`config.mk`:
```
export PLATFORM = asap7
export DESIGN_NAME = multdiv_seq_flat
export DESIGN_NICKNAME = d
export VERILOG_FILES = /design/src/rtl/multdiv_pkg.sv /design/src/rtl/multdiv_if.sv /design/src/rtl/multdiv_step.sv /design/src/rtl/multdiv_seq.sv /design/src/flat_wrapper.sv
export SDC_FILE = /design/constraint.sdc
export NUM_CORES = 1
export LEC_CHECK = 0
export BUFFER_PORTS_ARGS = -buffer_cell BUFx2_ASAP7_75t_R
export CAP_MARGIN = 25
export CORE_MARGIN = 1
export CORE_UTILIZATION = 65
export CORNER = BC
export CTS_BUF_LIST = BUFx4_ASAP7_75t_R BUFx8_ASAP7_75t_R
export CTS_CLUSTER_SIZE = 8
export DETAILED_ROUTE_END_ITERATION = 12
export HOLD_SLACK_MARGIN = 3.0
export PLACE_DENSITY = 0.85
export RECOVER_POWER = 25
export SLEW_MARGIN = 20
export SYNTH_ARGS = -nofsm -noshare
export SYNTH_HDL_FRONTEND = slang
export SYNTH_SLANG_ARGS = --single-unit
```
`constraint.sdc`:
```
# times in ps, capacitances in fF
create_clock -name clock -period 1210 [get_ports clock]
set_input_delay 121 -clock clock [delete_from_list [all_inputs] [get_ports clock]]
set_output_delay 121 -clock clock [all_outputs]
set_load 0.5 [all_outputs]
```
`src/rtl/multdiv_pkg.sv`:
```
// Shared types and constants for the iterative signed multiply/divide unit.
package multdiv_pkg;

  typedef enum logic [1:0] {
    IDLE = 2'd0,
    MULT = 2'd1,
    DIV  = 2'd2,
    DONE = 2'd3
  } state_t;

  localparam int ITERATIONS = 32;
  localparam int CNT_W      = 6;

  function automatic logic [31:0] abs32(input logic [31:0] v);
    return v[31] ? (~v + 32'd1) : v;
  endfunction

endpackage

```
`src/rtl/multdiv_if.sv`:
```
// Operand, strobe and result bundle between the execute stage and multdiv_seq.
interface multdiv_if;
  logic [31:0] data_operandA;
  logic [31:0] data_operandB;
  logic        ctrl_MULT;
  logic        ctrl_DIV;
  logic [31:0] data_result;
  logic        data_exception;
  logic        data_resultRDY;

  modport master (
    output data_operandA, data_operandB, ctrl_MULT, ctrl_DIV,
    input  data_result, data_exception, data_resultRDY
  );

  modport slave (
    input  data_operandA, data_operandB, ctrl_MULT, ctrl_DIV,
    output data_result, data_exception, data_resultRDY
  );
endinterface

```
`src/rtl/multdiv_step.sv`:
```
// One combinational iteration: add-shift when mode_div=0, subtract-restore when mode_div=1.
module multdiv_step
  import multdiv_pkg::*;
(
  input  logic        mode_div,
  input  logic [63:0] acc_i,
  input  logic [63:0] mcand_i,
  input  logic [31:0] mplier_i,
  output logic [63:0] acc_o,
  output logic [63:0] mcand_o,
  output logic [31:0] mplier_o
);

  logic [63:0] shifted;
  logic [32:0] diff;

  always_comb begin
    acc_o    = acc_i;
    mcand_o  = mcand_i;
    mplier_o = mplier_i;
    shifted  = {acc_i[62:0], 1'b0};
    diff     = {1'b0, shifted[63:32]} - {1'b0, mcand_i[31:0]};
    if (mode_div) begin
      // acc holds {remainder, dividend-becoming-quotient}; a borrow means restore
      if (diff[32]) begin
        acc_o = shifted;
      end else begin
        acc_o = {diff[31:0], shifted[31:1], 1'b1};
      end
    end else begin
      acc_o    = mplier_i[0] ? (acc_i + mcand_i) : acc_i;
      mcand_o  = {mcand_i[62:0], 1'b0};
      mplier_o = {1'b0, mplier_i[31:1]};
    end
  end

endmodule

```
`src/rtl/multdiv_seq.sv`:
```
// Iterative signed 32-bit multiply/divide: 32 magnitude iterations plus a sign fix-up.
// Optional MULTDIV_EARLY_OUT_EN finishes divide-by-zero and zero-operand multiply at E1.
module multdiv_seq
  import multdiv_pkg::*;
(
  input logic      clock,
  input logic      reset,
  multdiv_if.slave bus
);

  state_t            state_q, state_d;
  logic [CNT_W-1:0]  cnt_q, cnt_d;
  logic [63:0]       acc_q, acc_d;
  logic [63:0]       mcand_q, mcand_d;
  logic [31:0]       mplier_q, mplier_d;
  logic              sign_q, sign_d;
  logic [31:0]       result_q, result_d;
  logic              exc_q, exc_d;
  logic              rdy_q, rdy_d;

  logic [63:0]       acc_s, mcand_s;
  logic [31:0]       mplier_s;

  logic [63:0]       prod;
  logic [31:0]       quot;
  logic              mult_exc, div_zero, div_exc, early, busy, last, start;

  multdiv_step u_step (
    .mode_div (state_q == DIV),
    .acc_i    (acc_q),
    .mcand_i  (mcand_q),
    .mplier_i (mplier_q),
    .acc_o    (acc_s),
    .mcand_o  (mcand_s),
    .mplier_o (mplier_s)
  );

  // Final-iteration results, valid only when the last step is taken
  always_comb begin
    prod     = sign_q ? (~acc_s + 64'd1) : acc_s;
    mult_exc = !((&prod[63:31]) || !(|prod[63:31]));
    div_zero = (mcand_q[31:0] == 32'd0);
    quot     = div_zero ? 32'd0 : (sign_q ? (~acc_s[31:0] + 32'd1) : acc_s[31:0]);
    div_exc  = div_zero || (!sign_q && acc_s[31]);
    busy     = (state_q == MULT) || (state_q == DIV);
    last     = (cnt_q == CNT_W'(ITERATIONS - 1));
    start    = bus.ctrl_MULT || bus.ctrl_DIV;
`ifdef MULTDIV_EARLY_OUT_EN
    early = busy && (cnt_q == '0) &&
            ((state_q == DIV) ? div_zero : ((mcand_q == 64'd0) || (mplier_q == 32'd0)));
`else
    early = 1'b0;
`endif
  end

  always_comb begin
    state_d  = state_q;
    cnt_d    = cnt_q;
    acc_d    = acc_q;
    mcand_d  = mcand_q;
    mplier_d = mplier_q;
    sign_d   = sign_q;
    result_d = result_q;
    exc_d    = exc_q;
    rdy_d    = 1'b0;

    case (state_q)
      MULT, DIV: begin
        acc_d    = acc_s;
        mcand_d  = mcand_s;
        mplier_d = mplier_s;
        cnt_d    = cnt_q + 1'b1;
        if (early) begin
          result_d = 32'd0;
          exc_d    = (state_q == DIV);
          rdy_d    = 1'b1;
          state_d  = DONE;
        end else if (last) begin
          result_d = (state_q == DIV) ? quot : prod[31:0];
          exc_d    = (state_q == DIV) ? div_exc : mult_exc;
          rdy_d    = 1'b1;
          state_d  = DONE;
        end
      end
      DONE:    state_d = IDLE;
      default: state_d = IDLE;
    endcase

    // A start overrides any in-flight work; a completion on this same edge still reports
    if (start) begin
      state_d  = bus.ctrl_MULT ? MULT : DIV;
      cnt_d    = '0;
      sign_d   = bus.data_operandA[31] ^ bus.data_operandB[31];
      mplier_d = abs32(bus.data_operandB);
      if (bus.ctrl_MULT) begin
        acc_d   = 64'd0;
        mcand_d = {32'd0, abs32(bus.data_operandA)};
      end else begin
        acc_d   = {32'd0, abs32(bus.data_operandA)};
        mcand_d = {32'd0, abs32(bus.data_operandB)};
      end
    end
  end

  always_ff @(posedge clock or posedge reset) begin
    if (reset) begin
      state_q  <= IDLE;
      cnt_q    <= '0;
      acc_q    <= 64'd0;
      mcand_q  <= 64'd0;
      mplier_q <= 32'd0;
      sign_q   <= 1'b0;
      result_q <= 32'd0;
      exc_q    <= 1'b0;
      rdy_q    <= 1'b0;
    end else begin
      state_q  <= state_d;
      cnt_q    <= cnt_d;
      acc_q    <= acc_d;
      mcand_q  <= mcand_d;
      mplier_q <= mplier_d;
      sign_q   <= sign_d;
      result_q <= result_d;
      exc_q    <= exc_d;
      rdy_q    <= rdy_d;
    end
  end

  assign bus.data_result    = result_q;
  assign bus.data_exception = exc_q;
  assign bus.data_resultRDY = rdy_q;

endmodule

```
`src/flat_wrapper.sv`:
```
// flat-port wrapper written by rule: the top's interface ports become plain ports
module multdiv_seq_flat import multdiv_pkg::*;
  (clock, reset, bus_data_operandA, bus_data_operandB, bus_ctrl_MULT, bus_ctrl_DIV, bus_data_result, bus_data_exception, bus_data_resultRDY);
  multdiv_if bus_i ();
  input logic clock;
  input logic reset;
  input wire logic [$bits(bus_i.data_operandA)-1:0] bus_data_operandA;
  input wire logic [$bits(bus_i.data_operandB)-1:0] bus_data_operandB;
  input wire logic [$bits(bus_i.ctrl_MULT)-1:0] bus_ctrl_MULT;
  input wire logic [$bits(bus_i.ctrl_DIV)-1:0] bus_ctrl_DIV;
  output wire logic [$bits(bus_i.data_result)-1:0] bus_data_result;
  output wire logic [$bits(bus_i.data_exception)-1:0] bus_data_exception;
  output wire logic [$bits(bus_i.data_resultRDY)-1:0] bus_data_resultRDY;
  assign bus_i.data_operandA = bus_data_operandA;
  assign bus_i.data_operandB = bus_data_operandB;
  assign bus_i.ctrl_MULT = bus_ctrl_MULT;
  assign bus_i.ctrl_DIV = bus_ctrl_DIV;
  assign bus_data_result = bus_i.data_result;
  assign bus_data_exception = bus_i.data_exception;
  assign bus_data_resultRDY = bus_i.data_resultRDY;
  multdiv_seq u_core (.clock(clock), .reset(reset), .bus(bus_i));
endmodule
```
# After elaboration in Yosys (flattened, before gate mapping)
# Cells that the tools add are included.
# op_classes
addsub,7
n_eq_ne,5
mux,28
bitwise_logic,5
n_reduce_logical,14
# ops
operator,count
$mux W64,9
$mux W32,10
$add A32 B1 Y32 const B,3
$not A32 Y32,3
$add A64 B1 Y64 const B,1
$add A64 B64 Y64,1
$not A64 Y64,1
$reduce_and A33 Y1,1
$reduce_or A33 Y1,1
$sub A32 B32 Y33,1
$logic_not A32 Y1,1
$mux W6,2
$mux W2,4
$add A6 B1 Y6 const B,1
$eq A6 B5 Y1 const B,1
$reduce_and A2 Y1,2
$logic_not A1 Y1,3
$logic_or A1 B1 Y1,3
$mux W1,3
$ne A3 B1 Y1 const B,1
$eq A2 B1 Y1 const B,1
$eq A2 B2 Y1 const B,1
$ne A2 B1 Y1 const B,1
$reduce_bool A2 Y1,1
other kinds (3),3
# totals
reg_bits,203
inputBits,68
output_inout_bits,34
word_cells,68

# Logic depth before layout (Yosys ltp)
# Gate-level depths: netlist of run 1.
# depth
word_depth,11
ltp_mapped,23
ltp_nobuf,20

# Cells and area by module
# A second synthesis of run 1 with hierarchy kept.
# unflattened
cells_unflattened,3397
area_unflattened_um2,398.194
# by_module_without_submodules
module,n_inst,cells_each,area_each_um2,seq_area_each_um2
multdiv_seq,1,1603,210.929,76.953
multdiv_step,1,1794,187.266,0.000

# Worst setup path after synthesis of run 1
# OpenSTA, ideal clock, no wires.
# synth_path
path_kind,register to register
startpoint,register u_core.mcand_q[1]
endpoint,"register u_core.exc_q, in the netlist u_core.bus.data_exception"
setup_ps,5.6
t_arrival_ps,548.2
required_time_ps,1204.4
path_slack_ps,656.2
path_stages_with_launch,21
n_path_buf,1
synth_period_minus_slack_ps,553.8
path_cell_list,DFFASRHQNx1 INVx1 FAx1 OA211x2 OR5x1 NAND2x1 AO32x1 OA31x2 AND4x2 AND5x2 OA211x2 BUFx6f AND4x2 AND5x2 AND4x2 AO21x1 XNOR2x2 OR2x2 OR5x1 OA31x2 OA222x2
# synth_via
elab_chain_cells,11
elab_cells_between_ends,17
classes_between,3 x add/sub; 5 x mux; 1 x bitwise; 8 x reduce/logical
# synth_lines
item,line,rtl
start: declaration,multdiv_seq.sv:14,"logic [63:0] mcand_q, mcand_d;"
start signal: assignment,multdiv_seq.sv:120,mcand_q <= mcand_d;
$add A64 B64 Y64 / $sub A32 B32 Y33 (equally long branches),"multdiv_step.sv:31, multdiv_step.sv:22",
$mux W64 (on tied branches),"multdiv_step.sv:31, multdiv_step.sv:25",
$mux W64,multdiv_step.sv:23,if (mode_div) begin
$not A64 Y64,multdiv_seq.sv:40,prod = sign_q ? (~acc_s + 64'd1) : acc_s;
$add A64 B1 Y64,multdiv_seq.sv:40,
$mux W64,multdiv_seq.sv:40,
$reduce_or A33 Y1,multdiv_seq.sv:41,mult_exc = !((&prod[63:31]) || !(|prod[63:31]));
$logic_not A1 Y1,multdiv_seq.sv:41,
$logic_or A1 B1 Y1,multdiv_seq.sv:41,
$logic_not A1 Y1,multdiv_seq.sv:41,
$mux W1 (*),multdiv_seq.sv:80,exc_d = (state_q == DIV) ? div_exc : mult_exc;
end signal: assignment,multdiv_seq.sv:114,exc_q <= 1'b0;
end signal: assignment,multdiv_seq.sv:124,exc_q <= exc_d;
end: declaration,multdiv_seq.sv:18,"logic exc_q, exc_d;"
# Every way passes the cells marked *; elsewhere a longest branch is shown, timed or not.
# A chain may end at the register's enable or synchronous reset.

# Final worst setup path of run 1
# layout_path
startpoint,register u_core.state_q[1]
endpoint,"register u_core.exc_q, in the netlist u_core.bus.data_exception"
# layout_via
elab_chain_cells,10
elab_cells_between_ends,16
classes_between,1 x add/sub; 2 x eq/ne; 3 x mux; 1 x bitwise; 9 x reduce/logical
# layout_lines
item,line,rtl
start: declaration,multdiv_seq.sv:11,"state_t state_q, state_d;"
start signal: assignment,multdiv_seq.sv:117,state_q <= state_d;
$eq A2 B2 Y1,"multdiv_seq.sv:29, multdiv_seq.sv:67, multdiv_seq.sv:80",
$mux W64,multdiv_step.sv:23,
$not A64 Y64,multdiv_seq.sv:40,
$add A64 B1 Y64,multdiv_seq.sv:40,
$mux W64,multdiv_seq.sv:40,
$reduce_or A33 Y1,multdiv_seq.sv:41,
$logic_not A1 Y1,multdiv_seq.sv:41,
$logic_or A1 B1 Y1,multdiv_seq.sv:41,
$logic_not A1 Y1,multdiv_seq.sv:41,
$mux W1,multdiv_seq.sv:80,
# Several ways; a longest one is shown, not always the timed one.

==> results of run 1 <==
-- Yosys cell counts (27+ instances only) --
| master | n |
|---|---|
| AO221x1 | 59 |
| OR2x2 | 91 |
| OR4x1 | 78 |
| XOR2x2 | 92 |
| OA21x2 | 158 |
| MAJx2 | 50 |
| BUFx2 | 214 |
| AND2x2 | 215 |
| NAND2x1 | 206 |
| OR3x1 | 158 |
| AND5x1 | 35 |
| XNOR2x2 | 192 |
| DFFASRHQNx1 | 203 |
| OA22x2 | 28 |
| OA211x2 | 153 |
| INVx1 | 213 |
| AO21x1 | 245 |
| AND4x1 | 105 |
| AOI21x1 | 77 |
| AOI211x1 | 31 |
| AO32x1 | 27 |
| NOR2x1 | 70 |
| OAI21x1 | 84 |
| AND3x1 | 150 |
-- power groups by stage --
stage / Sequential [µW] / Combinational, µW / Clock, µW
final: 267 / 650 / 214
after global routing: 267 / 661 / 221
after floorplan: 220 / 606 / 0
after global placement: 267 / 623 / 0
after detailed placement: 268 / 630 / 0
after CTS: 265 / 632 / 212
-- per-stage QoR --
stage	hold slack (ps)	cell area [µm²]	total power, µW
2_1_floorplan	37.3	402	826
3_3_place_gp	38.6	397	890
3_5_place_dp	38.8	397	899
4_1_cts	39.1	403	1110
5_1_grt	40.5	404	1150
6_report	39.1	404	1130
-- layout make-up --
| type | instances | area share |
|---|---|---|
| timing repair buffer | 118 | 0.0232 |
| tap | 180 | 0.0130 |
| clock inverter | 1 | 0.000289 |
| multi-input combinational | 2540 | 0.714 |
| sequential | 203 | 0.191 |
| tie | 203 | 0.0220 |
| clock buffer | 33 | 0.0138 |
| inverter | 213 | 0.0231 |
-- how the worst max path moves through the flow --
stage / endpoint / slack, ps / depth (start not counted)
after floorplan: u_core.bus.data_exception$_DFFE_PP0P_ / 656 / 20
after detailed placement: u_core.bus.data_exception$_DFFE_PP0P_ / 438 / 19
final: u_core.bus.data_exception$_DFFE_PP0P_ / 401 / 18
after CTS: u_core.bus.data_exception$_DFFE_PP0P_ / 436 / 19
after global placement: u_core.bus.data_exception$_DFFE_PP0P_ / 449 / 19
after global routing: u_core.bus.data_exception$_DFFE_PP0P_ / 409 / 19
-- layer usage --
| metal | track usage | up-vias |
|---|---|---|
| M6 | 0 | 2 |
| M3 | 0.380 | 3956 |
| M7 | 0.000474 | - |
| M5 | 0.0686 | 18 |
| M2 | 0.404 | 18190 |
| M1 | - | 11697 |
| M4 | 0.0782 | 541 |
-- critical path, stage by stage, from the launching register on --
cell and delay, ps:
DFFASRHQNx1 102, INVx1 98, NAND2x2 93, BUFx3 51, AND2x2 41, AND3x1 20
OA21x2 15, OR3x1 23, AND2x2 23, AND3x1 22, AND3x1 30, AND5x1 45
AND3x1 31, AO21x1 18, XNOR2x2 26, OR4x1 23, OR5x1 34, OA31x2 18
OA222x2 24
-- kinds of logic (layout without fill, tap and decap cells) --
logic type	after synthesis	in the layout	synth area share
adder cells (fa/ha/maj)	52	52	0.0177
other	1	203	0.000111
AND/OR/NAND/NOR	1193	1193	0.287
AO/OA/AOI/OAI	1008	1008	0.310
buffers and inverters	459	365	0.0722
flip-flops	203	203	0.196
XOR/XNOR	287	287	0.117
-- sequential cells by signal, summed over array words and instances, names as in the netlist --
name and cells:
u_core.bus.data_result 32, u_core.bus.data_exception 1, u_core.acc_q 64, u_core.cnt_q 6, u_core.state_q 2, u_core.mplier_q 32, u_core.bus.data_resultRDY 1, u_core.sign_q 1
u_core.mcand_q 64
==> metrics.cfg, run 1 <==
[global_route]
grt_pass1_wl_um=16900
track_usage=0.190
grt_max_degree=104
grt_overflow=0
first_global_vias=29236

[cells_and_area]
final_cell_mix=245 x AO21x1, 215 x AND2x2, 212 x INVx1
drive_gt1_frac=0.369
layout_commonest_cell=AO21x1
final_cells=3491
antenna_cells=0
syn_to_final_growth_pct=2.58
seqCellArea_um2=77.0
fillers=3056
layout.nets=3378
utilization=0.676
multi_input_area_um2=288

[pwr]
vdd_drop_max_mv=1.02
p_per_area_nw_per_um2=2800
p_int_uw=625
swShare=0.447
pwr-share-comb=0.575
seqPwrFrac=0.236
pwr-share-clk=0.189
power_switching_uw=505
leakage_uw=0.253

[route]
top_layer=M7
m4_wirelength_um=2190
drcViolationCount=0
drtAntennaViolNets=0
dr.pass1.iters=7
viasPerCell=9.86
wl_m3_um=5510
first_iter_violations=1144
m2_length_um=3250
num_vias=34404
post_drt_wl_per_cell_um=3.34
wl_um=11700

[clock_tree]
htreeDepth=1
hold_buffers=0
cts_buffers=29
clkLatencyLatePin_ps=71
clk_path_buf_depth=3
path_clk_slew_ps=12
cts_setup_buffers=0
root_buffer=BUFx8
post_cts_resized=0
cts_tree=done
cts.sinks=203

[yosys]
syn_avg_cell_area_um2=0.123
synth_top_area_share=0.196
syn_inst=3203
ys_top_cells_by_area=DFFASRHQNx1 20%, XNOR2x2 7.8%, AO21x1 5.4%
async_flop_share=1.00
yosysWarnings=1
synth_cell_type_count=53
ys_seq_area_frac=0.196
synth_ff_type=DFFASRHQNx1
netlist.top_cell.by_area=DFFASRHQNx1
ys_seq_elements=203
mappedNetlistArea_um2=393

[sta]
relSlewSlack=-0.314
setup_violations=0
finalMaxSlewViolations=104
fin_crit_ps=809
hold_viol=0
tightest_slew_ps=421
fin_setup_tns_ps=0
layout_setup_ws_ps=401
rsz0062_at_grt=false
timing.fmax_mhz=1240
skew_ps=6.67
fin_crit_sh=0.669

[floorplanning]
die_w_um=26.6
ios=102
dieHeight_um=26.6
die_area_um2=708
core_um2=597
start_util=0.659
row_count=90

[outcome]
violations=capacitance limit, slew limit
status=complete, but fails checks

[critical_path]
arrival_ps=873
cp-end-kind=register
critPathKind=reg -> reg
r2r.worst_path.cells=18
worstSetupStartpointType=register
timing.rr.end=u_core.bus.data_exception$_DFFE_PP0P_
cp_max_fo=57
critPathRequiredTime_ps=1274
r2r-start=u_core.state_q[1]$_DFFE_PP0P_
crit_start=u_core.state_q[1]$_DFFE_PP0P_
r2r_slack_ps=401

[min_path]
hold_end=u_core.bus.data_result[30]$_DFFE_PP0P_
hp-start=u_core.bus.data_result[30]$_DFFE_PP0P_
hp-class=reg -> reg
whs_path_depth=1

[place]
placedCellCount=3454
port-buffer-count=101
dpl_worst_slack_ps=438
dp_hpwl_um=9060
place.gp.congestion=0.737

[job]
cap_violations=1

Note: power is estimated with default switching activity, not from simulation.
==> run 2: changes to the inputs <==
CORE_UTILIZATION = 58   (was 65)
PLACE_DENSITY = 0.8   (was 0.85)
clock period = 665 ps   (was 1210 ps; I/O delays follow)
==> metrics.cfg, run 2 (same netlist as run 1, synthesis figures left out) <==
[sta]
relSlewSlack=0.292  ; +0.606
layout_setup_ws_ps=49.9  ; -351 ps
hold_viol=0  ; unchanged
holdWs_ps=18.9  ; -20.2 ps
skew_ps=6.63  ; -0.0436 ps
fin_crit_sh=0.925  ; +0.256
rsz0062_at_grt=false
setup_violations=0  ; unchanged
tightest_slew_ps=227  ; -194 ps
fin_setup_tns_ps=0  ; unchanged
timing.fmax_mhz=1630  ; +32%
fin_crit_ps=615  ; -194 ps
finalMaxSlewViolations=0  ; -100%

[route]
drcViolationCount=0  ; unchanged
num_vias=34715  ; +0.90%
first_iter_violations=1166  ; +1.9%
wl_m3_um=5750  ; +4.4%
wl_um=12100  ; +3.4%
post_drt_wl_per_cell_um=3.36  ; +0.58%
m4_wirelength_um=2190  ; -0.36%
viasPerCell=9.68  ; -1.8%
m2_length_um=3430  ; +5.7%
drtAntennaViolNets=0  ; unchanged
dr.pass1.iters=7  ; unchanged

[clock_tree]
hold_buffers=0  ; unchanged
cts_buffers=30  ; +3.4%
htreeDepth=1  ; unchanged
cts_tree=done
path_clk_slew_ps=11  ; about the same
cts_setup_buffers=0  ; unchanged
post_cts_resized=0  ; unchanged
clkLatencyLatePin_ps=71  ; about the same
root_buffer=BUFx8
cts.sinks=203  ; unchanged
clk_path_buf_depth=3  ; unchanged

[critical_path]
cp_num_buf_inv=2  ; unchanged
cp-end-kind=register
cp_max_fo=19  ; -67%
r2r-start=u_core.mcand_q[0]$_DFFE_PP0P_
timing.rr.end=u_core.bus.data_exception$_DFFE_PP0P_
cp_top_family=simple AND/OR/NAND/NOR gates
arrival_ps=679  ; -194 ps
crit_slowest_cell=DFFASRHQNx1
r2r_slack_ps=50  ; -351 ps
cp-endpoint=u_core.bus.data_exception$_DFFE_PP0P_
critPathMostFrequentCell=AO211x2
crit_start=u_core.mcand_q[0]$_DFFE_PP0P_
critPathMaxStageDelay_ps=59  ; -43 ps
worstSetupStartpointType=register
cp.depth=20  ; +2
crit_path_cell_trace=INVx1, AND2x2, FAx1, INVx1, MAJx2, AO211x2, AO211x2, AO211x2, AO211x2, AND2x2, OA211x2, AND3x1, AND4x1, AND3x1, AO21x1, XNOR2x2, OR4x1, OR5x1, OA31x2, OA222x2
critPathKind=reg -> reg
critPathRequiredTime_ps=729  ; -545 ps
r2r.worst_path.cells=20  ; +2

[cells_and_area]
utilization=0.608  ; -0.0683
reg.largest.list=u_core.acc_q: 64 flops, u_core.mcand_q: 64 flops
multi_input_area_um2=288  ; unchanged
drive_gt1_frac=0.376  ; +0.00678
seqCellArea_um2=77.0  ; unchanged
layout.nets=3414  ; +1.1%
final_area_um2=409  ; +1.4%
layout_commonest_cell=AO21x1
final_cell_mix=245 x AO21x1, 215 x AND2x2, 212 x INVx1
syn_to_final_growth_pct=4.00
fillers=3473  ; +14%
antenna_cells=0  ; unchanged

[pwr]
pwr-share-clk=0.193  ; +0.004
vdd_drop_max_mv=1.93  ; +89%
seqPwrFrac=0.221  ; -0.015
power_switching_uw=934  ; +85%
leakage_uw=0.257  ; +1.4%
swShare=0.449  ; +0.00190
p_int_uw=1150  ; +84%
p_per_area_nw_per_um2=5090  ; +82%
pwr-share-comb=0.586  ; +0.011

[floorplanning]
die_w_um=28.0  ; +5.4%
row_count=96  ; +6.7%
core_um2=673  ; +13%
ios=102  ; unchanged
die_area_um2=787  ; +11%
dieHeight_um=28.0  ; +5.4%
start_util=0.584  ; -0.0746

[min_path]
hp-class=in -> reg

[place]
dpl_worst_slack_ps=66.5  ; -371 ps
port-buffer-count=101  ; unchanged
place.gp.congestion=0.709  ; -3.8%
placed_area_um2=402  ; +1.3%
dp_hpwl_um=9310  ; +2.8%

[global_route]
grt_overflow=0  ; unchanged
grt_max_degree=95  ; -8.7%
grt_pass1_wl_um=17500  ; +3.5%
first_global_vias=29943  ; +2.4%
track_usage=0.176  ; -0.0140

[outcome]
status=complete, no violations

[job]
cap_violations=0  ; -1

==> run 2: cell types whose count changed in the layout (fill, tap and decap cells not counted) <==
cell	delta
BUFx12	-2
BUFx16f	+1
BUFx2	+1
BUFx3	+29
BUFx4	-3
BUFx6f	+6
BUFx8	+2
CKINVDCx6p67	+1
INVx2	+1
INVx5	+1
INVx6	-1
==> run 2: through the flow <==
step | cells | power [µW]
after floorplan | 3405 | 1500
after global placement | 3549 | 1640
after detailed placement | 3549 | 1650
after CTS | 3584 | 2050
after global routing | 3588 | 2120
final | 3588 | 2080
==> run 2: area by class of cell <==
class	count	share of cell area
well taps	241	0.0172
clock inverters	3	0.00125
multi-input cells	2540	0.704
inverters	213	0.0228
repair buffers	153	0.0310
flip-flops and latches	203	0.188
tie cells	203	0.0217
clock buffers	32	0.0137
==> run 2: worst min-delay path by stage <==
stage / start / to / slack (ps) / cells after the start
3_5_place_dp: u_core.bus.data_result[30]$_DFFE_PP0P_ / u_core.bus.data_result[30]$_DFFE_PP0P_ / 39 / 1
5_1_grt: bus_data_operandB[0] / u_core.mplier_q[0]$_DFFE_PP0P_ / 16 / 2
6_report: bus_data_operandB[0] / u_core.mplier_q[0]$_DFFE_PP0P_ / 19 / 2
3_3_place_gp: u_core.bus.data_result[24]$_DFFE_PP0P_ / u_core.bus.data_result[24]$_DFFE_PP0P_ / 39 / 1
4_1_cts: bus_data_operandB[30] / u_core.mplier_q[31]$_DFFE_PP0P_ / 14 / 3
2_1_floorplan: u_core.bus.data_result[14]$_DFFE_PP0P_ / u_core.bus.data_result[14]$_DFFE_PP0P_ / 37 / 1
==> run 2: power by group through the flow <==
stage | clock network, µW | registers [µW] | logic, µW
2_1_floorplan | 0 | 401 | 1100
6_report | 402 | 460 | 1220
3_3_place_gp | 0 | 461 | 1180
5_1_grt | 418 | 461 | 1240
4_1_cts | 399 | 456 | 1190
3_5_place_dp | 0 | 462 | 1190
==> run 2: routing by layer <==
layer  part of all wire  global-route usage  vias to the layer above
M1                    -                   -                    11770
M6               0.0037             0.00141                        6
M5                0.052              0.0568                       50
M4                 0.18              0.0709                      520
M7               0.0011             0.00169                        -
M3                 0.48               0.355                     3893
M2                 0.28               0.376                    18476
==> run 3: changes to the inputs <==
CORE_UTILIZATION = 40   (was 58)
PLACE_DENSITY = default   (was 0.8)
==> metrics.cfg, run 3 (same netlist as run 1, synthesis figures left out) <==
[critical_path]
critPathRequiredTime_ps=726  ; -3 ps
worstSetupStartpointType=register
r2r_slack_ps=50  ; about the same
r2r-start=u_core.mcand_q[0]$_DFFE_PP0P_
critPathMostFrequentCell=AO211x2
cp-end-kind=register
crit_path_cell_trace=INVx1, AND2x2, FAx1, INVx1, MAJx2, AO211x2, AO211x2, AO211x2, AO211x2, AND2x2, OA211x2, AND3x1, AND4x1, AND3x1, AO21x1, XNOR2x2, OR4x1, OR5x1, OA31x2, OA222x2
crit_slowest_cell=DFFASRHQNx1
r2r.worst_path.cells=20  ; unchanged
cp_num_buf_inv=2  ; unchanged
cp_top_family=simple AND/OR/NAND/NOR gates
arrival_ps=676  ; -3 ps
cp_max_fo=19  ; unchanged
critPathKind=reg -> reg
critPathMaxStageDelay_ps=59  ; about the same
timing.rr.end=u_core.bus.data_exception$_DFFE_PP0P_

[sta]
timing.fmax_mhz=1620  ; about the same
fin_crit_sh=0.925  ; about the same
tightest_slew_ps=278  ; +51.0 ps
relSlewSlack=0.132  ; -0.159
fin_setup_tns_ps=0  ; unchanged
setup_violations=0  ; unchanged
fin_crit_ps=615  ; +0.281 ps
finalMaxSlewViolations=0  ; unchanged
hold_viol=0  ; unchanged
skew_ps=6.75  ; +0.118 ps
rsz0062_at_grt=false

[floorplanning]
ios=102  ; unchanged
core_um2=972  ; +44%
dieHeight_um=33.4  ; +19%
die_w_um=33.4  ; +19%
die_area_um2=1110  ; +42%
row_count=115  ; +20%
start_util=0.405  ; -0.180

[outcome]
status=complete, no violations

[clock_tree]
hold_buffers=0  ; unchanged
cts.sinks=203  ; unchanged
path_clk_slew_ps=11  ; about the same
clkLatencyLatePin_ps=71  ; about the same
cts_tree=done
cts_buffers=29  ; -3.3%
root_buffer=BUFx8
cts_setup_buffers=0  ; unchanged
post_cts_resized=0  ; unchanged
clk_path_buf_depth=3  ; unchanged
htreeDepth=1  ; unchanged

[pwr]
vdd_drop_max_mv=2.18  ; +13%
pwr-share-comb=0.599  ; +0.013
p_int_uw=1140  ; -1.1%
p_per_area_nw_per_um2=5050  ; -0.81%
seqPwrFrac=0.217  ; -0.004
pwr-share-clk=0.184  ; -0.009
swShare=0.452  ; +0.00367
power_switching_uw=938  ; +0.34%
p_total_uw=2070  ; -0.47%
leakage_uw=0.257  ; about the same

[global_route]
grt_pass1_wl_um=18600  ; +6.7%
grt_overflow=0  ; unchanged
track_usage=0.138  ; -0.0375
first_global_vias=28249  ; -5.7%
grt_max_degree=90  ; -5.3%

[min_path]
hp-class=in -> reg
hold_end=u_core.mplier_q[31]$_DFFE_PP0P_
whs_path_depth=3  ; +1
hp-start=bus_data_operandB[30]

[place]
placedCellCount=3608  ; +1.7%
dp_hpwl_um=10400  ; +12%
place.gp.congestion=0.669  ; -5.6%
port-buffer-count=101  ; unchanged

[cells_and_area]
antenna_cells=0  ; unchanged
multi_input_area_um2=288  ; unchanged
final_cells=3641  ; +1.5%
fillers=5205  ; +50%
layout_commonest_cell=AO21x1
final_cell_mix=245 x AO21x1, 215 x AND2x2, 212 x INVx1
syn_to_final_growth_pct=4.35
seqCellArea_um2=77.0  ; unchanged
reg.largest.list=u_core.acc_q: 64 flops, u_core.mcand_q: 64 flops
layout.nets=3422  ; +0.23%
drive_gt1_frac=0.377  ; +0.00112

[route]
first_iter_violations=1012  ; -13%
drcViolationCount=0  ; unchanged
wl_um=13400  ; +11%
viasPerCell=9.49  ; -1.9%
drtAntennaViolNets=0  ; unchanged
num_vias=34547  ; -0.48%
post_drt_wl_per_cell_um=3.67  ; +9.3%
dr.pass1.iters=5  ; -2

[job]
cap_violations=0  ; unchanged

==> run 3: cell types whose count changed in the layout (fill, tap and decap cells not counted) <==
| cell | before | now |
|---|---|---|
| BUFx3 | 41 | 48 |
| INVx5 | 1 | 0 |
| BUFx6f | 6 | 9 |
| CKINVDCx6p67 | 1 | 0 |
| BUFx16f | 2 | 1 |
| BUFx8 | 32 | 30 |
| INVx6 | 0 | 1 |
==> run 3: stage by stage <==
stage               hold slack, ps  instance area [µm²]   util  worst slack (ps)
floorplan                     37.3                  402      -               111
global placement              39.3                  405  0.416              70.0
detailed placement            39.3                  405  0.417              66.6
CTS                           4.56                  411  0.422              61.3
global route                  13.8                  411  0.422              41.7
finish                        18.3                  411  0.422              49.6
==> run 3: cell type report <==
cell class / count / area share
tie: 203 / 0.0216
sequential: 203 / 0.187
clock inverter: 2 / 0.000426
inverter: 213 / 0.0227
tap: 288 / 0.0205
multi-input combinational: 2540 / 0.702
timing repair buffer: 162 / 0.0327
clock buffer: 30 / 0.0128
==> run 3: tightest hold or removal path, cell delays in order <==
cell	delay, ps
BUFx2	12
OR3x1	14
OAI22x1	7
==> run 3: power by group through the flow <==
stage	combinational, µW	clock [µW]	sequential [µW]
floorplan	1100	0	401
detailed placement	1220	0	453
finish	1240	382	450
global route	1270	404	452
global placement	1220	0	453
CTS	1220	387	447
==> run 3: routing by layer <==
| metal | wire length [µm] | part of all wire | global-route usage | vias to the layer above |
|---|---|---|---|---|
| M7 | 2 | 0.00015 | 0 | - |
| M6 | 2 | 0.00015 | 0 | 2 |
| M5 | 356 | 0.027 | 0.0241 | 6 |
| M4 | 1820 | 0.14 | 0.0445 | 225 |
| M3 | 6330 | 0.47 | 0.274 | 2953 |
| M2 | 4870 | 0.36 | 0.330 | 19575 |
| M1 | - | - | - | 11786 |
==> run 3: worst max path at each step <==
stage / slack (ps) / from / depth (start not counted) / endpoint
2_1_floorplan: 111 / u_core.mcand_q[1]$_DFFE_PP0P_ / 20 / u_core.bus.data_exception$_DFFE_PP0P_
3_3_place_gp: 70 / u_core.mcand_q[0]$_DFFE_PP0P_ / 20 / u_core.bus.data_exception$_DFFE_PP0P_
3_5_place_dp: 67 / u_core.mcand_q[0]$_DFFE_PP0P_ / 20 / u_core.bus.data_exception$_DFFE_PP0P_
4_1_cts: 61 / u_core.mcand_q[0]$_DFFE_PP0P_ / 20 / u_core.bus.data_exception$_DFFE_PP0P_
5_1_grt: 42 / u_core.mcand_q[0]$_DFFE_PP0P_ / 20 / u_core.bus.data_exception$_DFFE_PP0P_
6_report: 50 / u_core.mcand_q[0]$_DFFE_PP0P_ / 20 / u_core.bus.data_exception$_DFFE_PP0P_
